===== src/rtl/cmp_serial.sv =====
// cmp_serial: bit-serial magnitude comparator.
// Captures x/y on an accepted start, then scans MSB-first one bit per clock,
// stopping at the first differing bit. Produces the same six relational flags
// as the parallel comparator, with a one-cycle done pulse on completion.
//
// Parameters:
//   WIDTH   operand width in bits (>= 2)
//   SIGNED  0 = unsigned compare, 1 = two's-complement compare
// Ports:
//   clk, rst_n              clock, async active-low reset
//   start                   compare request (sampled only when idle)
//   x, y                    operands, captured on an accepted start
//   busy                    high while a scan is in progress
//   done                    one-cycle completion pulse
//   eq/neq/lt/lte/gt/gte    registered flags for x relative to y
module cmp_serial #(
    parameter int WIDTH  = 8,
    parameter bit SIGNED = 1'b0
) (
    input  logic             clk,
    input  logic             rst_n,
    input  logic             start,
    input  logic [WIDTH-1:0] x,
    input  logic [WIDTH-1:0] y,
    output logic             busy,
    output logic             done,
    output logic             eq,
    output logic             neq,
    output logic             lt,
    output logic             lte,
    output logic             gt,
    output logic             gte
);

    localparam int IW = (WIDTH > 2) ? $clog2(WIDTH) : 1;
    localparam logic [IW-1:0] MSB_IDX = IW'(WIDTH - 1);

    typedef enum logic {IDLE, SCAN} state_t;

    state_t           state;
    logic [WIDTH-1:0] xr, yr;
    logic [IW-1:0]    idx;

    // Current-bit decision. For a signed compare a difference in the sign bit
    // means the operand with the 1 is the smaller one, so the sense flips.
    logic bit_diff;
    logic sign_pos;
    logic x_wins;

    always_comb begin
        bit_diff = xr[idx] ^ yr[idx];
        sign_pos = SIGNED && (idx == MSB_IDX);
        x_wins   = xr[idx] ^ sign_pos;
    end

    always_ff @(posedge clk or negedge rst_n) begin
        if (!rst_n) begin
            state <= IDLE;
            xr    <= '0;
            yr    <= '0;
            idx   <= '0;
            busy  <= 1'b0;
            done  <= 1'b0;
            eq    <= 1'b0;
            neq   <= 1'b0;
            lt    <= 1'b0;
            lte   <= 1'b0;
            gt    <= 1'b0;
            gte   <= 1'b0;
        end else begin
            done <= 1'b0;
            case (state)
                IDLE: begin
                    if (start) begin
                        xr    <= x;
                        yr    <= y;
                        idx   <= MSB_IDX;
                        busy  <= 1'b1;
                        state <= SCAN;
                    end
                end
                SCAN: begin
                    if (bit_diff) begin
                        eq    <= 1'b0;
                        neq   <= 1'b1;
                        gt    <= x_wins;
                        gte   <= x_wins;
                        lt    <= ~x_wins;
                        lte   <= ~x_wins;
                        done  <= 1'b1;
                        busy  <= 1'b0;
                        state <= IDLE;
                    end else if (idx == '0) begin
                        eq    <= 1'b1;
                        neq   <= 1'b0;
                        gt    <= 1'b0;
                        gte   <= 1'b1;
                        lt    <= 1'b0;
                        lte   <= 1'b1;
                        done  <= 1'b1;
                        busy  <= 1'b0;
                        state <= IDLE;
                    end else begin
                        idx <= idx - 1'b1;
                    end
                end
                default: state <= IDLE;
            endcase
        end
    end

endmodule


===== config.mk =====
export PLATFORM = ihp-sg13g2
export DESIGN_NAME = cmp_serial
export DESIGN_NICKNAME = d
export VERILOG_FILES = /design/src/rtl/cmp_serial.sv
export SDC_FILE = /design/constraint.sdc
export NUM_CORES = 1
export LEC_CHECK = 0
export BUFFER_PORTS_ARGS = -buffer_cell sg13g2_buf_4
export CORE_MARGIN = 30
export CORE_UTILIZATION = 40
export CTS_BUF_LIST = sg13g2_buf_16
export DETAILED_ROUTE_END_ITERATION = 7
export HOLD_SLACK_MARGIN = 0.08
export PLACE_DENSITY = 0.71
export SYNTH_ARGS = -nofsm -noshare
export SYNTH_HDL_FRONTEND = slang
export SYNTH_SLANG_ARGS = --single-unit

===== constraint.sdc =====
create_clock -name clk -period 2.45 [get_ports clk]
set_input_delay 0.6125 -clock clk [delete_from_list [all_inputs] [get_ports clk]]
set_output_delay 0.6125 -clock clk [all_outputs]
set_load 0.02 [all_outputs]

Yosys cells after proc, flatten, opt, wreduce, memory -nomap -nowiden
Cells that the tools add are included.
Widths: inputs -> output; s select.
{"block": "op_classes", "add_sub_neg": 1, "n_lt_le_gt_ge": 1, "n_eq_ne": 4, "muxes": 26, "n_bitwise": 3, "n_reduce_logical": 6}
{"op": "$mux 1", "n": 18}
{"op": "$mux 3", "n": 3}
{"op": "$bmux 1 s3", "n": 2}
{"op": "$ne 2x2->1 const B", "n": 3}
{"op": "$pmux 3 s2", "n": 1}
{"op": "$reduce_and 2->1", "n": 3}
{"op": "$lt 3x4->1 const B", "n": 1}
{"op": "$pmux 1 s2", "n": 2}
{"op": "$logic_not 3->1", "n": 1}
{"op": "$ne 3x1->1 const B", "n": 1}
{"op": "$reduce_and 3->1", "n": 1}
{"op": "$sub 3x1->3 const B", "n": 1}
{"op": "$not 1->1", "n": 2}
{"op": "$reduce_bool 2->1", "n": 1}
{"op": "$xor 1x1->1", "n": 1}
{"block": "word_totals", "register_bits": 28, "input_bits": 19, "out_inout_bits": 8, "wordCells": 53}

Depth between registers and ports, before layout
Gate-level depths: netlist of the first run.
{"block": "depth", "depth_word": 5, "ltp_mapped": 6, "depth_no_buf": 5}

Worst setup path after synthesis of the first run
OpenSTA, ideal clock, no wires.
{"block": "synth_timing", "path_kind": "in2reg", "start": "in start", "end": "reg yr[6]", "setup_ns": 0.122, "t_arrival_ns": 1.310, "required_time_ns": 2.328, "slack_ns": 1.018, "stages": 4, "n_path_buf": 2, "path_cell_list": "nor2b_1 -> buf_1 -> buf_1 -> mux2_1"}
{"block": "synth_between", "elab_chain_len": 1}
{"item": "from (decl)", "line": "22", "text": "input logic start,"}
{"item": "$reduce_and 2->1 (no line)"}
{"item": "to (signal assigned)", "line": "76", "text": "yr <= y;"}
{"item": "to (decl)", "line": "41", "text": "logic [WIDTH-1:0] xr, yr;"}
Every way passes these cells.
A chain may end at the register's enable or synchronous reset.

Worst setup path after layout of the first run
{"block": "layout_timing", "start": "reg idx[2]", "end": "reg busy"}
{"block": "layout_between", "elab_chain_len": 5, "elab_cells_between_ends": 10, "cone_classes": "1 x eq/ne; 6 x mux; 1 x bitwise; 2 x reduce/logical"}
{"item": "from (decl)", "line": "42", "text": "logic [IW-1:0] idx;"}
{"item": "from (signal assigned)", "line": "104", "text": "idx <= idx - 1'b1;"}
{"item": "$bmux 1 s3", "line": "51", "text": "bit_diff = xr[idx] ^ yr[idx];"}
{"item": "$mux 1 (implied by the code)", "line": "51"}
{"item": "$xor 1x1->1", "line": "51"}
{"item": "$mux 1 or $ne 3x1->1 (tied branches)"}
{"item": "$pmux 1 s2 or $reduce_and 2->1 (tied branches)"}
{"item": "to (signal assigned)", "line": "62", "text": "busy <= 1'b0;"}
{"item": "to (signal assigned)", "line": "78", "text": "busy <= 1'b1;"}
{"item": "to (signal assigned)", "line": "91", "text": "busy <= 1'b0;"}
{"item": "to (decl)", "line": "25", "text": "output logic busy,"}
Parallel ways exist; a longest one is shown, timed or not. The select of a mux whose other input is x is not followed.

==> run metrics, run 1 <==
row cnt 19; first drt pass iteration count 3; Inserted Clock Buffers 5; Metal4 wirelength from detailed routing 0 um; post-route DRC violation count 0; clock latency on the worst-skew pair 0.13 ns; quantity of I/O buffers inserted on ports 26; number of levels in the clock H-tree 2; post-route non-filler standard cell count 126; cell area after layout 2860 um2; share of the synthesized area in compound gates (AO/OA/AOI/OAI) 6.77%; master cell of the clock root buffer buf_16; post-route fraction of the period consumed by the critical path 56.6%; final core occ 53.3%; routed len/inst 28.6 um; antenna cell count 0; max capacitance violation total 0; number of failing hold endpoints at the final stage 0; simple logic cell fraction of the synthesized area 5.82%; total via count after detailed routing 716; overall routing resource usage 2.82%; cells along the critical path mux4_1 > mux2_2 > xor2_1 > o21ai_1 > a21o_1; Die Footprint 18300 um2; Cell Int Power 0.00152 W; worst supply voltage drop on vdd 0.00410 V; Hold Buf Count CTS 0; category of the critical setup timing path reg2reg; worst setup slack for register-to-register paths 1.06 ns; min cycle time layout 1.39 ns; number of nets in the layout 147; Worst Path Buf+Inv 0; post-synthesis net count 111; Clock Sink Count 28; gpl congestion 0.495; setup repair after global routing missed its margin false; Top Ports 27; placed cell area 2640 um2; Syn Std Cell Area 2280 um2; Well Taps 0; fraction of power spent switching nets 21.8%; Crit Reg-Reg Startpoint idx[2]; actual transition at the worst max-transition pin 0.278 ns; number of max-slew violations in the final report 0; CTS tree done; clock buffer depth 2; starting density of the core 42.3%; endpoints failing setup 0; multiplexer share of the synthesized area 22.0%; Data required, critical path 2.46 ns; worst-path fanout max 8; wire length of the first global-routing pass 5460 um; tightest slew margin relative to the limit 88.9%; xor and xnor area share after synthesis 1.27%; number of cells in the design after placement 121; clock slew at the register clock pins of the worst setup and hold paths 0.02 ns; Critical Path Start idx[2]; CP Data Arrival Time 1.40 ns; capturing element type of the critical path flop; mean instance size in the synthesized netlist 24.8 um2; via count of the first global-routing pass 820; HPWL after detailed placement 2990 um; Largest delay share family, worst path multiplexers; min-delay worst type reg2reg; number of nets with antenna violations after detailed routing 0; buffer count from post-CTS setup fixing 0; combinational power share 27.4%; fraction of power consumed by the clock network 21.5%; routed wire length on Metal3 1620 um; fmax 721 MHz; number of warnings printed during yosys synthesis 1; area of the core 5380 um2; initial antenna violation count 0; switching power 0.000422 W; outcome finished clean; final global-route overflow total 0; sequential element share of the synthesized area 60.2%; synthesis-to-layout area growth 25.8%; startpoint of the worst hold path gte; leading cell type in the layout, fill and taps excluded dfrbpq_1; largest stage delay on the critical path 0.35 ns; Post-Synthesis Cells 92; wire length on Metal2 1990 um; number of gates resized after CTS 0; reported leakage power 181 nW; largest family of logic cells by synthesized area multiplexers; final hold slack 0.283 ns; DIE HEIGHT 135 um; drt via density 5.68; die boundary width 135 um; max-fanout violation count 0; largest clock skew in the final design 0.00139 ns; share of layout cells above drive strength 1 26.2%; detailed router's first-iteration violation count 17; Layout fillers 284; most frequent cells in the layout dfrbpq_1 (28), buf_4 (26), mux2_1 (17); maximum number of pins on one net before global-route repair 9; share of power burned in registers 51.2%; FF+latch count, synth 28; Slowest cell on crit path dfrbpq_1; count of different cell masters after synthesis 18; final sum of negative setup slack 0 ns; pwr/cell area 677 nW/um2; Total Routed Length 3610 um; sort of element at the start of the critical path flop
-- worst min-delay path: stages (launching register included) --
cell      delay, ns
dfrbpq_1       0.17
inv_1          0.03
a21oi_1        0.05
-- logic make-up after synthesis --
logic type,after synthesis
muxes,23
and+or+nand+nor,16
buffers and inverters,8
AOI/OAI and AO/OA,15
xor gates and xnor gates,2
DFF,28
-- layout make-up --
type                    instances  area (um2)  area share, %
flip-flops and latches         28        1370           47.9
multi-input cells              56         816           28.5
repair buffers                 33         428           14.9
clock buffers                   5         227           7.92
inverters                       4        21.8          0.760
-- Yosys cell counts --
cell       n  area, um2
dfrbpq_1  28       1370
mux2_1    17        308
o21ai_1    6       54.4
a21o_1     5       63.5
a21oi_1    4       36.3
inv_1      4       21.8
mux4_1     4        152
nand2_1    4       29.0
nor2b_1    4       36.3
and2_1     3       27.2
buf_1      3       21.8
nor2_1     3       21.8
mux2_2     2       39.9
buf_16     1       45.4
nand2b_1   1       9.07
or2_1      1       9.07
xnor2_1    1       14.5
xor2_1     1       14.5
-- metal layers --
metal / GRT usage, % / up-vias / share of wire [%]
Metal5: 0 / - / 0
Metal4: 0 / 0 / 0
Metal2: 6.87 / 299 / 55
Metal1: - / 417 / -
Metal3: 4.66 / 0 / 45
-- path summary, 6_finish.rpt --
path                          to  cells after the start
setup / recovery            busy                      5
hold / removal               gte                      2
setup reg to reg            busy                      5
hold reg to reg              gte                      2
max in group asynchronous  yr[6]                      3
min in group asynchronous  xr[5]                      1
-- sequential cells by signal, indices dropped and copies added (netlist names) --
name,flops
busy,1
idx,3
done,1
gte,1
neq,1
gt,1
state,1
lte,1
yr,8
eq,1
xr,8
lt,1
-- through the flow --
stage / power [W] / setup slack [ns]
floorplan: 0.00138 / 1.02
finish: 0.00194 / 1.06
global placement: 0.00152 / 1.02
detailed placement: 0.00154 / 0.992
CTS: 0.00196 / 1.07
global route: 0.00203 / 0.991
-- power groups by stage --
stage | clock [W] | combinational [W] | sequential, W
2_1_floorplan | 0 | 0.000397 | 0.000987
3_3_place_gp | 0 | 0.000529 | 0.000994
3_5_place_dp | 0 | 0.000537 | 0.00100
4_1_cts | 0.000423 | 0.000539 | 0.000997
5_1_grt | 0.000435 | 0.000579 | 0.00101
6_report | 0.000416 | 0.000531 | 0.000993
(Power assumes the default switching activity.)
==> run 2: changes to the inputs <==
Settings changed: PLACE_DENSITY 0.71 to 0.74.
Clock period 2.45 ns to 1.2 ns, I/O delays scaled along.
==> run metrics, run 2 (synthesis gave the netlist of run 1 again) <==
most frequent cells in the layout dfrbpq_1 (27), buf_4 (26), mux2_1 (17); master cell of the clock root buffer buf_16; category of the critical setup timing path reg2reg; share of layout cells above drive strength 1 30.1% (+3.9 points); largest clock skew in the final design 0.00132 ns (-0.0000695 ns); capturing element type of the critical path flop; Setup WS pre-CTS -0.0598 ns (-1.05 ns); combinational power share 30.7% (+3.3 points); worst supply voltage drop on vdd 0.00937 V (+130%); maximum number of pins on one net before global-route repair 9 (unchanged); quantity of I/O buffers inserted on ports 26 (unchanged); die boundary width 135 um (unchanged); actual transition at the worst max-transition pin 0.218 ns (-0.0600 ns); endpoints failing setup 0 (unchanged); max capacitance violation total 0 (unchanged); fraction of power consumed by the clock network 20.3% (-1.2 points); synthesis-to-layout area growth 30.6%; setup repair after global routing missed its margin true; Data required, critical path 1.21 ns (-1.25 ns); wire length on Metal2 2040 um (+2.5%); gpl congestion 0.493 (-0.44%); share of power burned in registers 48.9% (-2.3 points); wire length of the first global-routing pass 5830 um (+6.9%); Hold Buf Count CTS 0 (unchanged); routed wire length on Metal3 1700 um (+5.1%); worst setup slack for register-to-register paths 0.02 ns (-1.04 ns); fmax 847 MHz (+17%); CTS tree done; final global-route overflow total 0 (unchanged); leading cell type in the layout, fill and taps excluded dfrbpq_1; CP Data Arrival Time 1.19 ns (-0.21 ns); Cell Int Power 0.00323 W (+110%); Clock Sink Count 28 (unchanged); number of nets with antenna violations after detailed routing 0 (unchanged); DIE HEIGHT 135 um (unchanged); area of the core 5380 um2 (unchanged); placed cell area 2720 um2 (+3.0%); clock buffer depth 2 (unchanged); number of levels in the clock H-tree 2 (unchanged); number of failing hold endpoints at the final stage 0 (unchanged); post-route DRC violation count 0 (unchanged); clock latency on the worst-skew pair 0.13 ns (about the same); min cycle time layout 1.18 ns (-0.205 ns); via count of the first global-routing pass 871 (+6.2%); row cnt 19 (unchanged); clock slew at the register clock pins of the worst setup and hold paths 0.02 ns (about the same); antenna cell count 0 (unchanged); post-route fraction of the period consumed by the critical path 98.4% (+42 points); Inserted Clock Buffers 5 (unchanged); initial antenna violation count 0 (unchanged); number of max-slew violations in the final report 0 (unchanged); HPWL after detailed placement 3140 um (+5.1%); max-fanout violation count 0 (unchanged); Metal4 wirelength from detailed routing 15 um (+15 um); tightest slew margin relative to the limit 91.3% (+2.4 points); worst-path fanout max 5 (-3); total power consumption of the routed design 0.00413 W (+110%); min-delay worst type reg2reg; detailed router's first-iteration violation count 10 (-7); sort of element at the start of the critical path flop; Total Routed Length 3760 um (+4.1%); number of cells in the design after placement 125 (+3.3%); reported leakage power 179 nW (-1.5%); switching power 0.000896 W (+110%); post-route non-filler standard cell count 133 (+5.6%); slack of the critical path 0.0188 ns (-1.04 ns); final sum of negative setup slack 0 ns (unchanged); number of nets in the layout 154 (+4.8%); cell area after layout 2970 um2 (+3.8%); drt via density 5.73 (+0.82%); routed len/inst 28.2 um (-1.4%); overall routing resource usage 2.97% (+0.15 points); total via count after detailed routing 762 (+6.4%); starting density of the core 42.3% (unchanged); fraction of power spent switching nets 21.7% (-0.055 points); Die Footprint 18300 um2 (unchanged); first drt pass iteration count 4 (+1); outcome finished clean; pwr/cell area 1390 nW/um2 (+100%); largest registers xr (8), yr (8), idx (3); Well Taps 0 (unchanged); Top Ports 27 (unchanged)
## run 2: cell types whose count changed in the layout (fill, tap and decap cells not counted)
| cell | delta |
|---|---|
| dfrbpq_2 | +1 |
| buf_8 | +3 |
| dfrbpq_1 | -1 |
| buf_1 | +2 |
| nor2b_1 | -1 |
| nor2b_2 | +1 |
| buf_2 | +2 |
## run 2: through the flow
step / hold WS, ns / utilization, %
detailed placement: 0.284 / 50.5
global placement: 0.277 / 50.5
finish: 0.289 / 55.3
global route: 0.311 / 55.3
floorplan: 0.299 / -
CTS: 0.291 / 54.8
## run 2: area by class of cell
class                   instances  area (um2)
inverters                       4        21.8
flip-flops and latches         28        1370
clock buffers                   5         227
multi-input cells              56         820
fillers                       268        2400
repair buffers                 40         532
## run 2: critical path, stage by stage (launching register included)
cell      delay [ns]
dfrbpq_2        0.24
mux4_1          0.25
mux2_2          0.16
xor2_1          0.14
buf_2           0.11
o21ai_1         0.09
o21ai_1         0.07
## run 2: what timing repair did
| item | CTS | global route |
|---|---|---|
| resized for setup | 1 | 3 |
| endpoints found under the hold margin | 0 | 0 |
| endpoints found under the setup margin | 6 | 4 |
| pin swaps | 0 | 4 |
| setup buffers | 0 | 3 |
## run 2: routing by layer
layer / share of wire [%] / track usage [%]
Metal2: 54 / 7.53
Metal3: 45 / 4.67
Metal4: 0.40 / 0
Metal5: 0 / 0
## run 2: final timing paths
kind / from / end / depth (start not counted)
worst min register to register: eq / eq / 2
worst min-delay path: eq / eq / 2
worst max register to register: idx[2] / idx[2] / 6
worst max-delay path: idx[2] / idx[2] / 6
min in group asynchronous: rst_n / xr[5] / 1
max in group asynchronous: rst_n / gte / 2
## run 2: power groups by stage
stage / sequential (W) / clock (W) / combinational (W)
global route: 0.00206 / 0.000877 / 0.00138
CTS: 0.00203 / 0.000854 / 0.00121
detailed placement: 0.00204 / 0 / 0.00120
global placement: 0.00203 / 0 / 0.00116
floorplan: 0.00202 / 0 / 0.000811
finish: 0.00202 / 0.000839 / 0.00127
